==> config.mk <==
export PLATFORM = ihp-sg13g2
export DESIGN_NAME = oai_sweep_tester
export DESIGN_NICKNAME = d
export VERILOG_FILES = /design/src/rtl/oai_sweep_tester.sv
export SDC_FILE = /design/constraint.sdc
export NUM_CORES = 1
export LEC_CHECK = 0
export BUFFER_PORTS_ARGS = -buffer_cell sg13g2_buf_4
export CELL_PAD_IN_SITES_DETAIL_PLACEMENT = 1
export CELL_PAD_IN_SITES_GLOBAL_PLACEMENT = 1
export CORE_MARGIN = 20
export CORE_UTILIZATION = 40
export CTS_BUF_LIST = sg13g2_buf_2 sg13g2_buf_4 sg13g2_buf_8
export DETAILED_ROUTE_END_ITERATION = 12
export GPL_ROUTABILITY_DRIVEN = 0
export PLACE_DENSITY = 0.8
export RECOVER_POWER = 25
export SLEW_MARGIN = 20
export SYNTH_ARGS = -nofsm -noshare
export SYNTH_HDL_FRONTEND = slang
export SYNTH_SLANG_ARGS = --single-unit
==> constraint.sdc <==
create_clock -name clk -period 1 [get_ports clk]
set_input_delay 0.1 -clock clk [delete_from_list [all_inputs] [get_ports clk]]
set_output_delay 0.1 -clock clk [all_outputs]
set_load 0.05 [all_outputs]
==> src/rtl/oai_sweep_tester.sv <==
// Exhaustive-sweep tester for OAI/AOI complex gates: walks every input vector,
// compares the gate output with a golden model. Optional macro: STOP_ON_FAIL_EN.
module oai_sweep_tester #(
  parameter  int GRP_W  = 2,
  parameter  int N_GRP  = 2,
  parameter  int SETTLE = 1,
  parameter  int ERR_W  = 8,
  localparam int N      = GRP_W * N_GRP
) (
  input  logic             clk,
  input  logic             rst,
  input  logic             start,
  input  logic             mode,
  output logic [N-1:0]     stim,
  input  logic             dut_f,
  output logic             busy,
  output logic             done,
  output logic             pass,
  output logic [ERR_W-1:0] err_cnt,
  output logic [N-1:0]     first_fail,
  output logic             first_fail_vld
);

  localparam int CNT_W = (SETTLE > 1) ? $clog2(SETTLE) : 1;
  localparam logic [CNT_W-1:0] SETTLE_LD = CNT_W'(SETTLE - 1);
  localparam logic [ERR_W-1:0] ERR_MAX   = '1;

  typedef enum logic [1:0] {
    S_IDLE,
    S_WAIT,
    S_CHECK,
    S_DONE
  } state_t;

  state_t           state_q, state_d;
  logic [CNT_W-1:0] cnt_q, cnt_d;
  logic [N-1:0]     stim_q, stim_d;
  logic             mode_q, mode_d;
  logic [ERR_W-1:0] err_q, err_d;
  logic             pass_q, pass_d;
  logic [N-1:0]     ff_q, ff_d;
  logic             ffv_q, ffv_d;
  logic             mismatch;
  logic             stop;

  // m=0: ~AND of group ORs (OAI); m=1: ~OR of group ANDs (AOI)
  function automatic logic golden(input logic [N-1:0] v, input logic m);
    logic acc_and;
    logic acc_or;
    acc_and = 1'b1;
    acc_or  = 1'b0;
    for (int g = 0; g < N_GRP; g++) begin
      acc_and = acc_and & (|v[g*GRP_W +: GRP_W]);
      acc_or  = acc_or  | (&v[g*GRP_W +: GRP_W]);
    end
    return m ? ~acc_or : ~acc_and;
  endfunction

  assign mismatch = (dut_f != golden(stim_q, mode_q));

  always_ff @(posedge clk) begin
    if (rst) begin
      state_q <= S_IDLE;
      cnt_q   <= '0;
      stim_q  <= '0;
      mode_q  <= 1'b0;
      err_q   <= '0;
      pass_q  <= 1'b0;
      ff_q    <= '0;
      ffv_q   <= 1'b0;
    end else begin
      state_q <= state_d;
      cnt_q   <= cnt_d;
      stim_q  <= stim_d;
      mode_q  <= mode_d;
      err_q   <= err_d;
      pass_q  <= pass_d;
      ff_q    <= ff_d;
      ffv_q   <= ffv_d;
    end
  end

  always_comb begin
    state_d = state_q;
    cnt_d   = cnt_q;
    stim_d  = stim_q;
    mode_d  = mode_q;
    err_d   = err_q;
    pass_d  = pass_q;
    ff_d    = ff_q;
    ffv_d   = ffv_q;
    stop    = 1'b0;
    case (state_q)
      S_IDLE: begin
        if (start) begin
          mode_d  = mode;
          err_d   = '0;
          pass_d  = 1'b0;
          ffv_d   = 1'b0;
          stim_d  = '0;
          cnt_d   = SETTLE_LD;
          state_d = S_WAIT;
        end
      end
      S_WAIT: begin
        if (cnt_q == '0) state_d = S_CHECK;
        else             cnt_d   = cnt_q - 1'b1;
      end
      S_CHECK: begin
        stop = (stim_q == '1);
        if (mismatch) begin
          if (err_q != ERR_MAX) err_d = err_q + 1'b1;
          if (!ffv_q) begin
            ff_d  = stim_q;
            ffv_d = 1'b1;
          end
`ifdef STOP_ON_FAIL_EN
          stop = 1'b1;
`else
          stop = stop;
`endif
        end
        // pass reflects the final count, including this last comparison
        if (stop) begin
          pass_d  = ~mismatch & (err_q == '0);
          state_d = S_DONE;
        end else begin
          stim_d  = stim_q + 1'b1;
          cnt_d   = SETTLE_LD;
          state_d = S_WAIT;
        end
      end
      S_DONE: begin
        state_d = S_IDLE;
      end
      default: begin
        state_d = S_IDLE;
      end
    endcase
  end

  assign stim           = stim_q;
  assign busy           = (state_q == S_WAIT) || (state_q == S_CHECK);
  assign done           = (state_q == S_DONE);
  assign pass           = pass_q;
  assign err_cnt        = err_q;
  assign first_fail     = ff_q;
  assign first_fail_vld = ffv_q;

endmodule
# [Word level (Yosys, flattened, before mapping)]
# Cells that the tools add are included.
[totals] regBits=22 in_bits=5 output_inout_bits=20 elab_cells=68
[op_classes] addsub=3 eq_ne=12 muxes=21 bitwise_logic=7 n_reduce_logical=17
[op_table] op="$mux W8" n=3
[op_table] op="$pmux W8 S2" n=1
[op_table] op="$reduce_and A3 Y1" n=5
[op_table] op="$ne A2 B2 Y1 const B" n=5
[op_table] op="$add A8 B1 Y8 const B" n=1
[op_table] op="$logic_not A8 Y1" n=1
[op_table] op="$mux W4" n=2
[op_table] op="$ne A8 B8 Y1 const B" n=1
[op_table] op="$pmux W2 S4" n=1
[op_table] op="$pmux W4 S2" n=1
[op_table] op="$reduce_and A2 Y1" n=4
[op_table] op="$mux W1" n=7
[op_table] op="$mux W2" n=3
[op_table] op="$add A4 B1 Y4 const B" n=1
[op_table] op="$eq A2 B2 Y1 const B" n=2
[op_table] op="$eq A4 B4 Y1 const B" n=1
[op_table] op="$not A1 Y1" n=4
[op_table] op="$pmux W1 S2" n=2
[op_table] op="$reduce_and A4 Y1" n=1
[op_table] op="$reduce_or A2 Y1" n=2
[op_table] op="$pmux W1 S3" n=1
[op_table] op="$reduce_bool A3 Y1" n=1
[op_table] op="$and A1 B1 Y1" n=2
[op_table] op="$eq A2 B1 Y1 const B" n=1
[op_table] op="other kinds (7)" n=7

# [Depth between registers and ports, before layout]
# Gate-level depths: netlist of the first run.
[logic_depth] word_depth=9 depth_mapped=6 mapped_depth_nobuf=5

# [Least setup slack after synthesis of the first run]
# OpenSTA, ideal clock, no wires.
[synth_path] path_kind="register to register" from="register stim_q[3] (netlist: stim[3])" to="register ff_q[0] (netlist: first_fail[0])" setup_time_ns=0.117 arrival_ns=1.183 t_required_ns=0.883 slack_ns=-0.300 path_stages_with_launch=6 n_path_buf=0 synth_period_minus_slack_ns=1.300 cell_sequence="dfrbpq_1 > a22oi_1 > mux2_2 > nand4_1 > mux2_1 > and2_1"
[synth_between] elab_chain_len=6 elab_cells_between_ends=9 classes_between="eq/ne (1); mux (1); bitwise (4); reduce/logical (3)"
[synth_lines] item="start, declared" line_no="37" rtl="logic [N-1:0] stim_q, stim_d;"
[synth_lines] item="start signal, assigned" line_no="74" rtl="stim_q <= stim_d;"
[synth_lines] item="$reduce_or A2 Y1 or $reduce_and A2 Y1 (tied branches)" line_no="53, 54"
[synth_lines] item="$and A1 B1 Y1 or $or A1 B1 Y1 (tied branches)" line_no="53, 54"
[synth_lines] item="$not A1 Y1" line_no="56" rtl="return m ? ~acc_or : ~acc_and;"
[synth_lines] item="$mux W1 *" line_no="56"
[synth_lines] item="$ne A1 B1 Y1 *" line_no="59" rtl="assign mismatch = (dut_f != golden(stim_q, mode_q));"
[synth_lines] item="$reduce_and A3 Y1 (no source line) *"
[synth_lines] item="end signal, assigned" line_no="69" rtl="ff_q <= '0;"
[synth_lines] item="end signal, assigned" line_no="78" rtl="ff_q <= ff_d;"
[synth_lines] item="end, declared" line_no="41" rtl="logic [N-1:0] ff_q, ff_d;"
# Mark *: on every way between the ends. The rest lies on a longest branch, timed or not.
# A chain may end at the register's enable or synchronous reset.

# [Worst setup path in the final report of the first run]
[layout_path] from="register stim_q[3] (netlist: stim[3])" to="register err_q[5] (netlist: err_cnt[5])"
[layout_between] elab_chain_len=7 elab_cells_between_ends=10 classes_between="eq/ne (2); mux (1); bitwise (4); reduce/logical (3)"
[layout_lines] item="$reduce_or A2 Y1 or $reduce_and A2 Y1 (tied branches)" line_no="53, 54"
[layout_lines] item="$and A1 B1 Y1 or $or A1 B1 Y1 (tied branches)" line_no="53, 54"
[layout_lines] item="$not A1 Y1" line_no="56"
[layout_lines] item="$mux W1 *" line_no="56"
[layout_lines] item="$ne A1 B1 Y1 *" line_no="59"
[layout_lines] item="$ne A2 B2 Y1 (no source line) *"
[layout_lines] item="$reduce_and A4 Y1 (no source line) *"
[layout_lines] item="end signal, assigned" line_no="76" rtl="err_q <= err_d;"
[layout_lines] item="end, declared" line_no="39" rtl="logic [ERR_W-1:0] err_q, err_d;"
# Marks and branches as above.

==> impl_metrics.ini, run 1 <==
[drt]
drc = 0
routed_wl_mm = 5.67
viasPerCell = 5.79
vias = 1319
postRouteAntennaNets = 0
dr.pass1.iters = 4
first_iter_violations = 70
post_drt_wl_per_cell_microns = 24.9

[place]
io_buffers = 24
place_ws_ns = -0.160
place_inst = 212
hpwl_mm = 4.45
postPlaceCellArea_sq_um = 2910

[clocking]
clk_pin_slew_worst_paths_ns = 0.04
hold_buffers = 0
htreeDepth = 2
cts-root-buf = buf_4
clk_path_buf_depth = 2
clk_latency_ns = 0.19
cts.sink_count = 21
cts_tree = done
cts_buffers = 5

[floorplan]
dieArea_sq_um = 13000
ios = 25
core.rowCount = 18
tap_cells = 0
die_w_microns = 114
die_h_microns = 114
core_sq_um = 5030
initial_core_util = 0.438

[timing]
slew_headroom = 0.911
setup_slack_ns = -0.120
layout_min_cycle_time_ns = 1.12
fin_crit_sh = 1.12
drv_fanout = 0
timing.setup.tns_ns = -1.09
tightest_slew_ns = 0.222
fmax_ghz = 0.893
drv_slew = 0
skew_ns = 0.00259
hold-worst-slack_ns = 0.0664
hold_viol = 0
final-setup-viol-count = 13
rsz0062_at_grt = true

[layout]
fillers = 359
areaGrowthSynthToFinish_pct = 40.9
diodes = 0
final_cell_area_sq_um = 3100
nets = 232
layout_commonest_cell = buf_1
seq_area_sq_um = 1050
final_cell_mix = buf_1 (30), buf_4 (26), tiehi (21), nand2_1 (13), dfrbpq_2 (12)
drive_above_1_share = 0.268
fin_cells = 228
multi_input_area_sq_um = 1150
utilization = 0.617

[min_path]
hold_path_class = in -> reg

[global_route]
grt_usage = 0.0624
grt_pass1_vias = 1307
grt_max_degree = 9
antenna_found_initial = 0
grt_pass1_wl_mm = 8.73
grt_overflow = 0

[setup_path]
cp-start-kind = flop
end_kind = flop
cp.arrival_ns = 1.19
cp_max_fo = 5
cp.required_ns = 1.07
setup.worst_path.class = reg -> reg

[power_and_ir_drop]
power_density_nw_per_um2 = 547
p_total_mw = 1.70
power.leakage_nw = 111
peakVddDrop_v = 0.00460

[run_status]
status = complete, but fails checks
violations = negative setup slack

[synthesis]
yosys_warnings = 1
syn_area_per_cell_sq_um = 15.2
syn_area_sq_um = 2200
syn_inst = 145
synth.distinct_cells = 25
synth-seq-cells = 21
ys_seq_area_frac = 0.467

[job]
drv_cap = 0
-- synth_stat cells --
| master | instances | area [sq um] |
|---|---|---|
| nand3_1 | 7 | 63.5 |
| mux2_2 | 1 | 20.0 |
| nor4_1 | 2 | 21.8 |
| tiehi | 1 | 7.26 |
| nand3b_1 | 1 | 12.7 |
| or4_1 | 2 | 29.0 |
| nor3_1 | 8 | 72.6 |
| and2_1 | 10 | 90.7 |
| buf_1 | 5 | 36.3 |
| a22oi_1 | 5 | 54.2 |
| dfrbpq_1 | 21 | 1030 |
| mux2_1 | 6 | 109 |
| nor2b_1 | 2 | 18.1 |
| or2_1 | 2 | 18.1 |
| and3_1 | 2 | 25.4 |
| nand2_1 | 15 | 109 |
| inv_1 | 6 | 32.7 |
| a221oi_1 | 2 | 29.0 |
| nor2_1 | 11 | 79.8 |
| nand2b_2 | 1 | 14.5 |
| nand2b_1 | 7 | 63.5 |
| o21ai_1 | 9 | 81.6 |
| a21oi_1 | 14 | 127 |
| and4_1 | 1 | 14.5 |
| nand4_1 | 4 | 43.5 |
-- worst paths after layout --
check / to / from / slack [ns] / cells past startpoint
hold reg to reg: err_cnt[7]$_SDFFE_PP0P_ / err_cnt[7]$_SDFFE_PP0P_ / 0.33 / 2
setup / recovery: err_cnt[5]$_SDFFE_PP0P_ / stim[3]$_SDFFE_PP0P_ / -0.12 / 6
hold / removal: stim[0]$_SDFFE_PP0P_ / rst / 0.07 / 2
setup reg to reg: err_cnt[5]$_SDFFE_PP0P_ / stim[3]$_SDFFE_PP0P_ / -0.12 / 6
-- registers in the layout, summed over array words and instances (netlist names) --
signal	count
mode_q	1
first_fail_vld	1
stim	4
err_cnt	8
first_fail	4
state_q	2
pass	1
-- layout make-up --
type	count	area share
multi-input combinational	112	0.369
clock inverter	3	0.00526
timing repair buffer	60	0.204
tie	21	0.0491
inverter	6	0.0105
clock buffer	5	0.0234
sequential	21	0.338
-- critical path, stage by stage (launching register included) --
cell	delay, ns
dfrbpq_2	0.20
a22oi_1	0.09
mux2_2	0.18
nand4_1	0.13
buf_2	0.14
a221oi_1	0.19
nor3_2	0.08
-- cell families (layout without fill, tap and decap cells) --
group	after synthesis	in the layout	share of synthesized area
other cells	1	21	0.00330
simple gates	75	75	0.307
flops	21	21	0.467
mux	7	7	0.0585
buf+inv	11	74	0.0313
compound gates	30	30	0.133
-- power by group --
group          switching [mW]  internal (mW)  total [mW]
clock network           0.188          0.193       0.381
registers             0.00774           1.15        1.16
logic                  0.0925         0.0656       0.158
total                   0.288           1.41        1.70
-- per-layer routing --
metal,wire length [microns],share of wire,track usage,up-vias
Metal1,-,-,-,675
Metal2,3160,0.56,0.173,599
Metal3,2210,0.39,0.0852,45
Metal4,294,0.052,0.00263,0
Metal5,0,0,0,-
-- what timing repair did --
action	CTS	global route
endpoints found under the setup margin	14	18
gates resized for setup	5	12
setup buffers	7	2
pin swaps	6	8
Note: power is estimated with default switching activity, not from simulation.
==> run 2: changes to the inputs <==
Settings changed: CELL_PAD_IN_SITES_DETAIL_PLACEMENT 1 to 0.
==> impl_metrics.ini, run 2 (same netlist as run 1, synthesis figures left out) <==
[setup_path]
r2r-start = stim[3]$_SDFFE_PP0P_
crit_start = stim[3]$_SDFFE_PP0P_
setup.worst_path.class = reg -> reg
cp-start-kind = flop
cp.required_ns = 1.06
cp.arrival_ns = 1.14
end_kind = flop
cp_max_fo = 5

[clocking]
clk_path_buf_depth = 2
cts.sink_count = 21
clk_latency_ns = 0.19
clk_pin_slew_worst_paths_ns = 0.04
cts_tree = done
cts-root-buf = buf_4
cts_buffers = 5
hold_buffers = 0
htreeDepth = 2

[global_route]
antenna_found_initial = 0
grt_overflow = 0
grt_pass1_vias = 1272
use_metal2 = 0.145
grt_usage = 0.0551
grt_max_degree = 9
top_usage_layer = Metal2
grt_pass1_wl_mm = 7.82
use_metal3 = 0.0835
use_metal4 = 0

[timing]
skew_ns = 0.00363
slew_headroom = 0.911
tightest_slew_ns = 0.223
hold-worst-slack_ns = 0.0651
layout_min_cycle_time_ns = 1.08
hold_viol = 0
drv_fanout = 0
setup_slack_ns = -0.0828
timing.setup.tns_ns = -0.725
fin_crit_sh = 1.08
drv_slew = 0
final-setup-viol-count = 13
fmax_ghz = 0.923
rsz0062_at_grt = true

[floorplan]
die_h_microns = 114
core_sq_um = 5030
initial_core_util = 0.438
die_w_microns = 114
dieArea_sq_um = 13000
ios = 25
core.rowCount = 18
tap_cells = 0

[drt]
vias = 1317
wl_metal4_microns = 226
viasPerCell = 5.63
postRouteAntennaNets = 0
wl_metal2_mm = 2.69
routed_wl_mm = 5.08
first_iter_violations = 63
dr.pass1.iters = 4
drc = 0
wl_metal3_mm = 2.16
post_drt_wl_per_cell_microns = 21.7

[min_path]
holdCritStartpoint = rst
hold_path_class = in -> reg

[job]
drv_cap = 0

[layout]
utilization = 0.626
final_cell_area_sq_um = 3150
largest_reg_flops = 8
final_cell_mix = buf_1 (38), buf_4 (26), tiehi (21), nand2_1 (12), dfrbpq_2 (12)
diodes = 0
areaGrowthSynthToFinish_pct = 43.0
nets = 238
drive_above_1_share = 0.256
layout_commonest_cell = buf_1
fin_cells = 234

[run_status]
violations = negative setup slack
status = complete, but fails checks

[power_and_ir_drop]
power.leakage_nw = 129
peakVddDrop_v = 0.00551
p_total_mw = 1.69
power_density_nw_per_um2 = 536

[place]
io_buffers = 24
postPlaceCellArea_sq_um = 2910
hpwl_mm = 3.86
place_inst = 212
place_ws_ns = -0.110
==> run 2: what timing repair did <==
action | 4_1_cts | 5_1_grt
endpoints found under the hold margin | 0 | 0
pin swaps | 12 | 12
resized for setup | 8 | 9
endpoints found under the setup margin | 13 | 18
setup buffers | 13 | 3
cloned | 0 | 0
==> run 2: path summary, 6_finish.rpt <==
check / end / slack (ns) / cells after the start
hold / removal: stim[0]$_SDFFE_PP0P_ / 0.07 / 2
setup / recovery: err_cnt[4]$_SDFFE_PP0P_ / -0.08 / 6
setup reg to reg: err_cnt[4]$_SDFFE_PP0P_ / -0.08 / 6
hold reg to reg: pass$_SDFFE_PP0P_ / 0.33 / 2
==> run 2: report_power, final <==
| group | switching, mW | internal [mW] | total (mW) |
|---|---|---|---|
| clock network | 0.184 | 0.193 | 0.377 |
| logic | 0.0892 | 0.0649 | 0.154 |
| registers | 0.00759 | 1.15 | 1.16 |
==> run 2: worst max-delay path, stage by stage (launching register included) <==
cell,delay (ns)
dfrbpq_2,0.20
a22oi_1,0.08
mux2_2,0.17
nand4_1,0.12
buf_2,0.13
or4_1,0.20
o21ai_1,0.05
==> run 2: final cells by class <==
| class | count | area [sq um] |
|---|---|---|
| multi-input combinational | 112 | 1150 |
| tie | 21 | 152 |
| timing repair buffer | 66 | 673 |
| clock inverter | 3 | 16.3 |
| fill | 291 | 1880 |
| sequential | 21 | 1050 |
| inverter | 6 | 32.7 |
| clock buffer | 5 | 72.6 |
==> run 2: layer usage <==
metal,up-vias,share of wire
Metal5,-,0
Metal3,45,0.43
Metal2,588,0.53
Metal1,684,-
Metal4,0,0.045
==> run 3: changes to the inputs <==
Settings changed: GPL_ROUTABILITY_DRIVEN 0 to default, PLACE_DENSITY 0.8 to 0.82, SLEW_MARGIN 20 to default.
==> impl_metrics.ini, run 3 (same netlist as run 1, synthesis figures left out) <==
[timing]
final-setup-viol-count = 13
skew_ns = 0.00605
hold_viol = 0
fin_crit_sh = 1.13
setup_slack_ns = -0.130
fmax_ghz = 0.885
drv_fanout = 0
slew_headroom = 0.912
tightest_slew_ns = 0.221
rsz0062_at_grt = true
drv_slew = 0
layout_min_cycle_time_ns = 1.13

[global_route]
antenna_found_initial = 0
grt_usage = 0.0541
grt_max_degree = 9
grt_pass1_wl_mm = 7.64
grt_pass1_vias = 1279
grt_overflow = 0

[run_status]
status = complete, but fails checks
violations = negative setup slack

[drt]
viasPerCell = 5.41
first_iter_violations = 56
vias = 1240
routed_wl_mm = 4.82
dr.pass1.iters = 4
postRouteAntennaNets = 0
drc = 0
post_drt_wl_per_cell_microns = 21.1

[layout]
fillers = 283
areaGrowthSynthToFinish_pct = 40.3
multi_input_area_sq_um = 1150
nets = 233
layout_commonest_cell = buf_1
utilization = 0.614
seq_area_sq_um = 1050
final_cell_area_sq_um = 3090
diodes = 0
drive_above_1_share = 0.253
final_cell_mix = buf_1 (34), buf_4 (25), tiehi (21), nand2_1 (12), dfrbpq_2 (11)
largest_reg_flops = 8

[floorplan]
core.rowCount = 18
die_h_microns = 114
core_sq_um = 5030
die_w_microns = 114
dieArea_sq_um = 13000
tap_cells = 0
ios = 25
initial_core_util = 0.438

[clocking]
cts_tree = done
clk_pin_slew_worst_paths_ns = 0.05
cts_buffers = 5
htreeDepth = 2
cts.sink_count = 21
clk_latency_ns = 0.19
clk_path_buf_depth = 2
cts-root-buf = buf_4

[setup_path]
cp-start-kind = flop
setup.worst_path.class = reg -> reg
end_kind = flop
cp.required_ns = 1.08
reg2reg_depth = 6
cp_max_fo = 8
cp.arrival_ns = 1.21

[min_path]
hold_depth = 2
hold_path_class = in -> reg

[place]
postPlaceCellArea_sq_um = 2890
gp_congestion = 0.493
hpwl_mm = 3.69
io_buffers = 24

[power_and_ir_drop]
power.leakage_nw = 136
power_density_nw_per_um2 = 550
peakVddDrop_v = 0.00674

[job]
drv_cap = 0
run 3: cell types whose count changed in the layout (fill, tap and decap cells not counted), sizes merged:
cell  before  now
buf       71   66
run 3: routing by layer:
| layer | up-vias | share of wire | wire length [microns] | global-route usage |
|---|---|---|---|---|
| Metal3 | 25 | 0.43 | 2060 | 0.0821 |
| Metal5 | - | 0 | 0 | 0 |
| Metal2 | 543 | 0.55 | 2640 | 0.139 |
| Metal1 | 672 | - | - | - |
| Metal4 | 0 | 0.026 | 125 | 0.00300 |
run 3: worst paths after layout:
path,from,to,slack [ns]
worst min-delay path,rst,stim[0]$_SDFFE_PP0P_,0.06
worst max register to register,stim[3]$_SDFFE_PP0P_,err_cnt[5]$_SDFFE_PP0P_,-0.13
worst min register to register,pass$_SDFFE_PP0P_,pass$_SDFFE_PP0P_,0.32
worst max-delay path,stim[3]$_SDFFE_PP0P_,err_cnt[5]$_SDFFE_PP0P_,-0.13
run 3: power by group:
| part | internal [mW] | total (mW) | switching, mW |
|---|---|---|---|
| Combinational | 0.0608 | 0.148 | 0.0873 |
| Sequential | 1.15 | 1.16 | 0.00814 |
| Clock | 0.193 | 0.392 | 0.198 |
| Total | 1.40 | 1.70 | 0.294 |
run 3: stage by stage:
step           setup WS, ns  std cells  hold WS, ns  TNS [ns]  power, mW
6_report             -0.130        229       0.0608     -1.11       1.70
5_1_grt              -0.172        229       0.0515     -1.87       1.77
4_1_cts             -0.0584        223       0.0580    -0.440       1.70
3_5_place_dp         -0.145        210        0.265    -0.728       1.31
3_3_place_gp        -0.0685        210        0.263    -0.336       1.30
2_1_floorplan        -0.168        165        0.158    -0.931       1.25
run 3: worst max-delay path, cell delays in order, from the launching register on:
cell      delay (ns)
dfrbpq_2        0.21
a22oi_1         0.09
mux2_2          0.17
nand4_1         0.12
buf_2           0.14
a221oi_1        0.21
nor3_2          0.08
run 3: repair_timing:
action                                 CTS  global route
cloned                                   0             0
setup buffers                            6             6
setup endpoints to repair               14            18
endpoints found under the hold margin    0             0
hold buffers                             0             0
pin swaps                                7             8
resized for setup                        2            13
run 3: area by class of cell:
cell class / instances / area share
Sequential cell: 21 / 0.339
Inverter: 6 / 0.0106
Timing Repair Buffer: 61 / 0.199
Tie cell: 21 / 0.0493
Multi-Input combinational cell: 112 / 0.373
Clock inverter: 3 / 0.00528
Clock buffer: 5 / 0.0235
